### config.mk
export PLATFORM = asap7
export DESIGN_NAME = gate_sweep_n
export DESIGN_NICKNAME = d
export VERILOG_FILES = /design/src/rtl/gate_sweep_n.sv
export SDC_FILE = /design/constraint.sdc
export NUM_CORES = 1
export LEC_CHECK = 0
export BUFFER_PORTS_ARGS = -buffer_cell BUFx2_ASAP7_75t_R
export CELL_PAD_IN_SITES_DETAIL_PLACEMENT = 0
export CELL_PAD_IN_SITES_GLOBAL_PLACEMENT = 1
export CORE_MARGIN = 1.2
export CORE_UTILIZATION = 43
export CORNER = BC
export DETAILED_ROUTE_END_ITERATION = 12
export PLACE_DENSITY = 0.89
export SYNTH_ARGS = -nofsm -noshare
export SYNTH_HDL_FRONTEND = slang
export SYNTH_SLANG_ARGS = --single-unit
### constraint.sdc
# times in ps, capacitances in fF
create_clock -name clk -period 300 [get_ports clk]
set_input_delay 60 -clock clk [delete_from_list [all_inputs] [get_ports clk]]
set_output_delay 60 -clock clk [all_outputs]
set_load 2 [all_outputs]
### src/rtl/gate_sweep_n.sv
// gate_sweep_n
//   N-input reduction gate with a sequential truth-table sweeper. A start
//   request latches the gate mode and steps vec through every input
//   combination, one per clock. Each result is written into table_out at
//   its combination index, and ones counts the results that are 1.
//
// Ports
//   clk        in   1      rising-edge clock
//   rst_n      in   1      asynchronous active-low reset
//   start      in   1      sweep request, honoured only in IDLE
//   mode       in   3      gate select, latched on accepted start
//                          (0 AND, 1 OR, 2 NAND, 3 NOR, 4 XOR, 5 XNOR, 6/7 force 0)
//   vec        out  N      input combination currently applied to the gate
//   s          out  1      combinational gate output for vec under latched mode
//   table_out  out  2**N   truth table, bit k = result for combination k
//   ones       out  N+1    count of 1 results recorded so far
//   busy       out  1      high while sweeping
//   done       out  1      one-cycle pulse at sweep completion
//
// state | meaning
// ------+--------------------------------------------------------------
// IDLE  | waiting for start; table_out/ones hold the last result
// SWEEP | one combination evaluated and recorded per clock
// DONE  | done pulse for one cycle, start ignored, back to IDLE
module gate_sweep_n #(
  parameter int N = 3
) (
  input  logic              clk,
  input  logic              rst_n,
  input  logic              start,
  input  logic [2:0]        mode,
  output logic [N-1:0]      vec,
  output logic              s,
  output logic [2**N-1:0]   table_out,
  output logic [N:0]        ones,
  output logic              busy,
  output logic              done
);

  typedef enum logic [1:0] {
    IDLE  = 2'd0,
    SWEEP = 2'd1,
    DONE  = 2'd2
  } state_t;

  localparam logic [N-1:0] VEC_LAST = '1;

  state_t      state;
  logic [2:0]  mode_q;

  // OR is built in De Morgan form; the inverted gates complement their base.
  always_comb begin
    s = 1'b0;
    case (mode_q)
      3'd0:    s = &vec;
      3'd1:    s = ~&(~vec);
      3'd2:    s = ~(&vec);
      3'd3:    s = ~(~&(~vec));
      3'd4:    s = ^vec;
      3'd5:    s = ~(^vec);
      default: s = 1'b0;
    endcase
  end

  always_ff @(posedge clk or negedge rst_n) begin
    if (!rst_n) begin
      state     <= IDLE;
      mode_q    <= 3'd0;
      vec       <= '0;
      table_out <= '0;
      ones      <= '0;
      busy      <= 1'b0;
      done      <= 1'b0;
    end else begin
      case (state)
        IDLE: begin
          done <= 1'b0;
          if (start) begin
            mode_q    <= mode;
            vec       <= '0;
            table_out <= '0;
            ones      <= '0;
            busy      <= 1'b1;
            state     <= SWEEP;
          end
        end
        SWEEP: begin
          table_out[vec] <= s;
          ones           <= ones + {{N{1'b0}}, s};
          if (vec == VEC_LAST) begin
            vec   <= '0;
            busy  <= 1'b0;
            done  <= 1'b1;
            state <= DONE;
          end else begin
            vec <= vec + 1'b1;
          end
        end
        DONE: begin
          done  <= 1'b0;
          state <= IDLE;
        end
        default: begin
          busy  <= 1'b0;
          done  <= 1'b0;
          state <= IDLE;
        end
      endcase
    end
  end

endmodule
==> results.md, run 1 <==
* Skew-Pair Late Insertion Delay at 36 ps
* Final Slew Violations at 0
* Average routed wire per standard cell at 1.48 microns
* F_max at 3500 MHz
* Slowest stage cell, crit path: DFFASRHQNx1
* Worst slew pin tran at 85.5 ps
* Max H-tree Level at 1
* Die Height at 9.05 microns
* Max Cap Viol at 0
* 1st-pass router iterations at 2
* M2 Wirelength at 122 microns
* RSZ-0062 raised after global routing: no
* Synth cell types at 31
* First-pass GRT wire length at 556 microns
* Status: finished, final reports clean
* Avg Cell Area, Syn at 0.136 sq um
* Pwr/cell area at 30500 nW/um^2
* Final min period at 285 ps
* Post-DP HPWL at 253 microns
* Vias in the first global route at 1266
* Post-Route WL at 338 microns
* Total power at 0.688 mW
* Buf/Inv on CP at 1
* Worst path arrival time at 225 ps
* Worst hold path type: in2async
* Worst-path clk slew at 29 ps
* Area growth from synthesis to layout at 18.4%
* Skew final at 3.94 ps
* M4 wire len at 34 microns
* Final setup viols at 0
* CTS-repair resized insts at 0
* Crit-path cells: AND3x1, OR3x1, OAI21x1, AO22x2, BUFx2
* Row count at 24
* CTS tree: done
* CP endpoint kind: output pin
* Hold_buf cts at 0
* GR Overflow Total at 0
* DR vias at 1327
* CTS Root Buffer Type: BUFx2
* #FFs+latches synth at 22
* CP startpoint kind: flop
* Setup CP Type: reg2out
* YS warnings at 1
* Clk sinks at 22
* Nets at 188
* P_leak at 10.3 nW
* Max FO, Critical Path at 17
* DR iter-0 viols at 21
* CP Data Required Time at 240 ps
* IO Pins at 24
* Area of the core at 42.7 sq um
* Setup Buffers After CTS at 0
* Synthesized cell area at 19.0 sq um
* Total GRT Usage at 5.42%
* Placer Congestion at 0.485
* M3 wire len at 170 microns
* CTS buffer count at 3
* Post-synthesis sequential area ratio at 43.8%
* Buffers on Ports at 23
* Worst path top cell family by delay: flip-flops
* Clk buf depth at 2
* Initial Util at 44.6%
* Vias per inst at 5.79
* # diodes at 0
* Mapped Cells at 140
* Slowest cell delay on critical path at 74 ps
* Die area at 81.9 sq um
* Sum Neg Setup Slack at 0 ps
* Proportion of layout cells with a drive suffix above 1 at 27.1%
* Routed Antenna Nets at 0
* Die width at 9.05 microns
* Tcrit/Tclk final at 95.1%
* Peak supply drop at 4540 uV
* Endpoints failing hold at 0
* Drt drc at 0
* Slew headroom at 73.3%
* Largest net degree at the start of global routing at 23
[cells in the final DEF, fill, tap and decap left out, types with 2 or more instances in the layout]
cell type,n
AND2x2,4
AND3x1,9
AND4x1,5
AO21x1,15
AO22x1,2
AOI211x1,2
BUFx2,26
BUFx3,2
DFFASRHQNx1,22
INVx1,24
NAND2x1,5
NOR2x1,6
OA21x2,7
OAI21x1,6
OR2x2,2
OR3x1,7
OR4x1,2
TIEHIx1,22
XNOR2x2,2
[synth_stat cells]
library cell | count | share of area, %
AO21x1 | 15 | 6.9
INVx2 | 1 | 0.31
AND4x1 | 5 | 2.7
OR2x2 | 2 | 0.92
OR4x1 | 2 | 1.1
AND2x2 | 4 | 1.8
DFFASRHQNx1 | 22 | 44
OAI22x1 | 1 | 0.77
XNOR2x2 | 2 | 1.7
BUFx2 | 3 | 1.1
NOR2x1 | 6 | 2.8
BUFx3 | 2 | 0.92
OA21x2 | 7 | 3.8
AO22x2 | 1 | 0.77
AND3x1 | 9 | 4.1
OAI21x1 | 6 | 3.7
AOI22x1 | 1 | 0.77
OA22x2 | 1 | 0.77
INVx1 | 24 | 5.5
AOI211x1 | 2 | 1.8
AO22x1 | 2 | 1.4
BUFx12f | 1 | 1.4
AO32x1 | 1 | 0.61
OR3x2 | 1 | 0.54
AOI21x1 | 1 | 0.61
AO221x1 | 1 | 0.77
BUFx4f | 1 | 0.61
TIEHIx1 | 1 | 0.23
NAND2x1 | 5 | 2.3
OR3x1 | 7 | 3.2
BUFx6f | 3 | 2.3
[per-layer routing]
metal | vias to the layer above | part of all wire, % | track usage [%]
M1 | 525 | - | -
M2 | 727 | 36 | 10.8
M3 | 62 | 50 | 11.7
M4 | 13 | 10 | 1.75
M5 | 0 | 3.6 | 2.09
M6 | 0 | 0 | 0
M7 | - | 0 | 0
[worst register-to-register path: stages (launching register included)]
cell and delay, ps:
DFFASRHQNx1 74, AND3x1 25, OR3x1 24, OAI21x1 7, AO22x2 36, AND3x1 26
OA22x2 17
[area by class of cell]
type	count	area, sq um
clock buffer	4	0.394
multi-input combinational	82	8.33
sequential	22	8.34
tie	22	0.962
inverter	25	1.11
tap	48	1.40
fill	239	20.2
timing repair buffer	26	2.00
[report_power, final]
part	internal (mW)	switching, mW
Sequential	0.163	0.0540
Clock	0.0286	0.0341
Combinational	0.194	0.214
Total	0.386	0.302
[cells by family after synthesis]
group	count (synthesis)	synth area share, %
xor+xnor	2	1.69
simple gates	41	19.5
compound gates	39	22.6
buf+inv	35	12.2
flops	22	43.8
other cells	1	0.230
[through the flow]
step	cells	utilization [%]	cell area [sq um]	hold slack, ps	setup WS (ps)
after detailed placement	223	51.3	21.9	46.9	50.6
after CTS	227	52.2	22.3	30.0	6.95
final	229	52.8	22.5	28.8	14.6
after global routing	229	52.8	22.5	27.5	5.14
after floorplan	161	-	19.9	43.1	86.3
after global placement	223	51.3	21.9	46.5	54.0
[registers in the layout, summed over array words and instances (netlist names)]
register / flops
state: 2
mode_q: 3
busy: 1
ones: 4
done: 1
table_out: 8
vec: 3
[final timing paths]
path / from / end / slack (ps) / cells past startpoint
hold reg to reg: table_out[7] / table_out[7] / 47 / 2
setup reg to reg: vec[1] / ones[1] / 82 / 6
hold / removal: rst_n / table_out[1] / 29 / 1
max in group asynchronous: rst_n / mode_q[1] / 252 / 1
min in group clk: mode[2] / mode_q[2] / 35 / 2
setup / recovery: vec[1] / s / 15 / 5
Power figures use the tool's default switching activity.
==> run 2, diff against run 1 <==
Settings changed: BUFFER_PORTS_ARGS -buffer_cell BUFx2_ASAP7_75t_R to -buffer_cell BUFx4_ASAP7_75t_R.
==> results.md, run 2 (synthesis gave the netlist of run 1 again) <==
* P_leak at 10.8 nW (was 10.3 nW)
* Area growth from synthesis to layout at 20.7% (was 18.4%)
* Buf/Inv on CP at 1 (unchanged)
* Max Cap Viol at 0 (unchanged)
* 1st-pass router iterations at 2 (unchanged)
* Vias per inst at 5.93 (was 5.79)
* Buffers on Ports at 23 (unchanged)
* Die width at 9.05 microns (unchanged)
* Worst path arrival time at 214 ps (was 225 ps)
* IO Pins at 24 (unchanged)
* Sum Neg Setup Slack at 0 ps (unchanged)
* Final min period at 274 ps (was 285 ps)
* Skew-Pair Late Insertion Delay at 36 ps (about the same)
* Die Height at 9.05 microns (unchanged)
* Total GRT Usage at 5.62% (was 5.42%)
* Final Slew Violations at 0 (unchanged)
* Endpoints failing hold at 0 (unchanged)
* Largest reg by FF count: table_out (unchanged)
* CTS Root Buffer Type: BUFx2 (unchanged)
* Tcrit/Tclk final at 91.3% (was 95.1%)
* Max FO, Critical Path at 15 (was 17)
* Total power at 0.715 mW (was 0.688 mW)
* Drt drc at 0 (unchanged)
* Peak supply drop at 5560 uV (was 4540 uV)
* Area of the core at 42.7 sq um (unchanged)
* Slowest cell delay on critical path at 84 ps (was 74 ps)
* First-pass GRT wire length at 586 microns (was 556 microns)
* Clk buf depth at 2 (unchanged)
* Largest register FFs at 8 (unchanged)
* Design area at 23.0 sq um (was 22.5 sq um)
* CTS-repair resized insts at 0 (unchanged)
* Slowest stage cell, crit path: DFFASRHQNx1 (unchanged)
* DR iter-0 viols at 15 (was 21)
* Setup Buffers After CTS at 0 (unchanged)
* Setup CP Type: reg2out (unchanged)
* Largest regs: table_out: 8 flops, ones: 4 flops (unchanged)
* GR Overflow Total at 0 (unchanged)
* Largest net degree at the start of global routing at 23 (unchanged)
* DR vias at 1346 (was 1327)
* Hold_buf cts at 0 (unchanged)
* CTS buffer count at 3 (unchanged)
* Area after DPL at 22.6 sq um (was 21.9 sq um)
* Status: finished, final reports clean (unchanged)
* Crit-path cells: AND3x1, OR3x1, OAI21x1, AO22x2, BUFx4 (was AND3x1, OR3x1, OAI21x1, AO22x2, BUFx2)
* Fillers at 222 (was 239)
* Routed Antenna Nets at 0 (unchanged)
* Max H-tree Level at 1 (unchanged)
* Commonest non-fill, non-tap cell in the layout: INVx1 (was BUFx2)
* RSZ-0062 raised after global routing: no (unchanged)
* Proportion of layout cells with a drive suffix above 1 at 26.3% (was 27.1%)
* Row count at 24 (unchanged)
* CTS tree: done (unchanged)
* Clk sinks at 22 (unchanged)
* WHS at 27.0 ps (was 28.8 ps)
* Post-DP HPWL at 260 microns (was 253 microns)
* Worst path top cell family by delay: flip-flops (unchanged)
* Nets at 186 (was 188)
* Worst slew pin tran at 92.4 ps (was 85.5 ps)
* Slew headroom at 71.1% (was 73.3%)
* CP Data Required Time at 240 ps (about the same)
* Average routed wire per standard cell at 1.56 microns (was 1.48 microns)
* Placer Congestion at 0.480 (was 0.485)
* CP endpoint kind: output pin (unchanged)
* Initial Util at 44.6% (unchanged)
* Skew final at 2.99 ps (was 3.94 ps)
* Most frequent cells in the layout: 24 x INVx1, 23 x BUFx4, 22 x DFFASRHQNx1, 22 x TIEHIx1, 15 x AO21x1 (was 26 x BUFx2, 24 x INVx1, 22 x DFFASRHQNx1, 22 x TIEHIx1, 15 x AO21x1)
* Vias in the first global route at 1311 (was 1266)
* # diodes at 0 (unchanged)
* Die area at 81.9 sq um (unchanged)
* Worst hold path type: in2async (unchanged)
* Final setup viols at 0 (unchanged)
* Worst-path clk slew at 28 ps (was 29 ps)
* CP startpoint kind: flop (unchanged)
* Post-Route WL at 353 microns (was 338 microns)
* Pwr/cell area at 31200 nW/um^2 (was 30500 nW/um^2)
* F_max at 3650 MHz (was 3500 MHz)
run 2: changes by cell type in the layout (fill, tap and decap cells not counted), sizes merged:
cell	change
BUF	-2
run 2: area by class of cell:
class | count | area (sq um) | share of cell area, %
clock buffers | 4 | 0.394 | 1.71
inverters | 25 | 1.11 | 4.83
multi-input cells | 82 | 8.33 | 36.3
flip-flops and latches | 22 | 8.34 | 36.3
well taps | 48 | 1.40 | 6.10
tie cells | 22 | 0.962 | 4.19
repair buffers | 24 | 2.43 | 10.6
run 2: final timing paths:
| path | startpoint | endpoint | slack [ps] | depth (start not counted) |
|---|---|---|---|---|
| setup / recovery | vec[0] | s | 26 | 5 |
| min in group clk | mode[0] | mode_q[0] | 40 | 2 |
| hold reg to reg | table_out[7] | table_out[7] | 48 | 2 |
| setup reg to reg | vec[0] | ones[1] | 70 | 7 |
| max in group asynchronous | rst_n | ones[1] | 260 | 1 |
| hold / removal | rst_n | table_out[1] | 27 | 1 |
run 2: per-stage QoR:
step | worst slack, ps | util [%] | std cells
3_5_place_dp | 68.8 | 52.9 | 223
5_1_grt | 17.9 | 53.8 | 227
6_report | 26.2 | 53.8 | 227
4_1_cts | 25.3 | 53.8 | 227
3_3_place_gp | 72.2 | 52.9 | 223
2_1_floorplan | 86.3 | - | 161
run 2: where the power goes:
| part | switching, mW | total (mW) | internal [mW] |
|---|---|---|---|
| combinational | 0.202 | 0.420 | 0.219 |
| clock | 0.0348 | 0.0635 | 0.0287 |
| sequential | 0.0683 | 0.232 | 0.163 |
run 2: per-layer routing:
metal / vias up / routed length (microns) / track usage [%] / share of wire (%)
M1: 521 / - / - / -
M2: 748 / 132 / 12.1 / 37
M3: 63 / 180 / 11.4 / 51
M4: 14 / 30 / 2.06 / 8.5
M5: 0 / 9 / 1.88 / 2.5
M6: 0 / 0 / 0 / 0
M7: - / 0 / 0 / 0
==> run 3, diff against run 2 <==
Settings changed: ABC_AREA set to 1.
==> results.md, run 3 <==
* Status: finished, final reports clean (unchanged)
* Final Slew Violations at 0 (unchanged)
* Average routed wire per standard cell at 1.42 microns (was 1.56 microns)
* CTS tree: done (unchanged)
* Post-DP HPWL at 251 microns (was 260 microns)
* Clk buf depth at 2 (unchanged)
* Die Height at 8.87 microns (was 9.05 microns)
* Worst path arrival time at 221 ps (was 214 ps)
* Max Cap Viol at 0 (unchanged)
* Pre-CTS setup slack at 59.9 ps (was 68.8 ps)
* Max layer used: M5 (unchanged)
* Drt drc at 0 (unchanged)
* Largest net degree at the start of global routing at 23 (unchanged)
* Slowest stage cell, crit path: DFFASRHQNx1 (unchanged)
* Total GRT Usage at 5.24% (was 5.62%)
* CP startpoint: vec[0] (unchanged)
* Synthesized cell area at 18.0 sq um (was 19.0 sq um)
* Worst hold path type: in2async (unchanged)
* Hold_buf cts at 0 (unchanged)
* Peak supply drop at 8210 uV (was 5560 uV)
* Post-Route WL at 313 microns (was 353 microns)
* Area of the core at 39.9 sq um (was 42.7 sq um)
* Area leader, netlist: DFFASRHQNx1 (unchanged)
* Endpoints failing hold at 0 (unchanged)
* Crit Reg-Reg Startpoint: vec[0] (unchanged)
* Slowest cell delay on critical path at 68 ps (was 84 ps)
* Skew-Pair Late Insertion Delay at 35 ps (was 36 ps)
* Buf/Inv on CP at 2 (was 1)
* Pwr/cell area at 30900 nW/um^2 (was 31200 nW/um^2)
* Worst path top cell family by delay: flip-flops (unchanged)
* DR iter-0 viols at 32 (was 15)
* RSZ-0062 raised after global routing: no (unchanged)
* Final setup viols at 0 (unchanged)
* Row count at 23 (was 24)
* Synth area leaders: DFFASRHQNx1 46%, INVx1 6.8%, AOI21x1 5.8% (was DFFASRHQNx1 44%, AO21x1 6.9%, INVx1 5.5%)
* Setup CP Type: reg2out (unchanged)
* Largest register FFs at 8 (unchanged)
* DR vias at 1249 (was 1346)
* Max FO, Critical Path at 11 (was 15)
* 1st-pass router iterations at 2 (unchanged)
* YS warnings at 1 (unchanged)
* #FFs+latches synth at 22 (unchanged)
* Top FF cell, synth: DFFASRHQNx1 (unchanged)
* CTS-repair resized insts at 0 (unchanged)
* Die width at 8.87 microns (was 9.05 microns)
* Area growth from synthesis to layout at 24.5% (was 20.7%)
* Setup WS post-layout at 19.0 ps (was 26.2 ps)
* M3 wire len at 154 microns (was 180 microns)
* Commonest non-fill, non-tap cell in the layout: INVx1 (unchanged)
* Avg Cell Area, Syn at 0.137 sq um (was 0.136 sq um)
* Max H-tree Level at 1 (unchanged)
* Setup Buffers After CTS at 0 (unchanged)
* Crit-path cells: NOR2x2, AOI21x1, INVx1, OAI21x1, OAI21x1, BUFx4 (was AND3x1, OR3x1, OAI21x1, AO22x2, BUFx4)
* Vias in the first global route at 1213 (was 1311)
* Vias per inst at 5.68 (was 5.93)
* WHS at 27.2 ps (was 27.0 ps)
* Placer Congestion at 0.492 (was 0.480)
* Post-synth top area share at 46.3% (was 43.8%)
* Die area at 78.7 sq um (was 81.9 sq um)
* Top-count cell post-synth: INVx1 (unchanged)
* Clk sinks at 22 (unchanged)
* Initial Util at 45.1% (was 44.6%)
* CP Data Required Time at 240 ps (about the same)
* Post-synthesis sequential area ratio at 46.3% (was 43.8%)
* Routed Antenna Nets at 0 (unchanged)
* F_max at 3560 MHz (was 3650 MHz)
* First-pass GRT wire length at 528 microns (was 586 microns)
* Cell mode on critical path: OAI21x1
* Proportion of layout cells with a drive suffix above 1 at 21.8% (was 26.3%)
* Skew final at 2.52 ps (was 2.99 ps)
* Utilization after layout at 56.2% (was 53.8%)
* M2 Wirelength at 121 microns (was 132 microns)
* Fillers at 215 (was 222)
* M4 wire len at 27 microns (was 30 microns)
* Nets at 181 (was 186)
* Commonest cells post-synth: 28 x INVx1, 22 x DFFASRHQNx1, 11 x AO21x1, 11 x NOR2x1, 9 x AOI21x1 (was 24 x INVx1, 22 x DFFASRHQNx1, 15 x AO21x1)
* CP endpoint kind: output pin (unchanged)
* CP startpoint kind: flop (unchanged)
* P_leak at 10.2 nW (was 10.8 nW)
* Final min period at 281 ps (was 274 ps)
* Buffers on Ports at 23 (unchanged)
* Most frequent cells in the layout: 28 x INVx1, 23 x BUFx4, 22 x DFFASRHQNx1, 22 x TIEHIx1 (was 24 x INVx1, 23 x BUFx4, 22 x DFFASRHQNx1, 22 x TIEHIx1, 15 x AO21x1)
* Tcrit/Tclk final at 93.7% (was 91.3%)
* Worst slew pin tran at 108 ps (was 92.4 ps)
* IO Pins at 24 (unchanged)
* Worst-path clk slew at 27 ps (was 28 ps)
* Largest reg by FF count: table_out (unchanged)
* # diodes at 0 (unchanged)
* Largest regs: table_out: 8 flops, ones: 4 flops (unchanged)
* Synth cell types at 21 (was 31)
* Slew headroom at 66.3% (was 71.1%)
* CTS buffer count at 3 (unchanged)
* CTS Root Buffer Type: BUFx2 (unchanged)
* Mapped Cells at 131 (was 140)
* Ys async rst share at 100% (unchanged)
* GR Overflow Total at 0 (unchanged)
* Sum Neg Setup Slack at 0 ps (unchanged)
-- run 3: cell count changes in the layout (fill, tap and decap cells not counted), sizes merged, moves of 4 or more --
cell   before  now
OA21        7    2
NOR2        6   12
AO32        1    5
INV        25   29
AND4        5    0
OR3         8    0
AOI21       1    9
AO21       15   11
-- run 3: final timing paths --
| path | end | slack [ps] | depth (start not counted) |
|---|---|---|---|
| max | s | 19 | 6 |
| min | table_out[2] | 27 | 1 |
| max reg2reg | ones[2] | 89 | 8 |
| min reg2reg | ones[2] | 40 | 1 |
| max in group asynchronous | vec[2] | 260 | 1 |
| min in group clk | ones[2] | 40 | 1 |
-- run 3: area by class of cell --
cell class	instances	area, sq um	area share [%]
multi-input cells	74	7.76	34.6
tie cells	22	0.962	4.29
repair buffers	23	2.35	10.5
flip-flops and latches	22	8.34	37.2
clock buffers	4	0.394	1.76
well taps	46	1.34	5.98
inverters	29	1.28	5.72
-- run 3: report_power, final --
group / leakage (nW) / switching (mW) / internal [mW]
registers: 2.42 / 0.0457 / 0.164
clock network: 0.283 / 0.0329 / 0.0286
logic: 7.48 / 0.226 / 0.197
-- run 3: metal layers --
metal	track usage, %	vias to the layer above
M1	-	483
M2	11.2	691
M3	10.7	63
M4	1.89	12
M5	1.81	0
M6	0	0
M7	0	-
-- run 3: metrics by stage --
stage	instance area (sq um)	power [mW]	cells
after floorplan	18.9	0.561	152
after CTS	22.4	0.699	220
final	22.4	0.693	220
after detailed placement	22.0	0.639	216
after global routing	22.4	0.727	220
after global placement	22.0	0.632	216
-- run 3: cells by family (layout without fill, tap and decap cells) --
kind of cell	after synthesis	after routing	synth area share [%]
AO/OA/AOI/OAI	39	39	23.6
buffers and inverters	34	56	10.4
AND/OR/NAND/NOR	32	32	16.7
flip-flops	22	22	46.3
XOR/XNOR	3	3	2.75
other	1	22	0.243
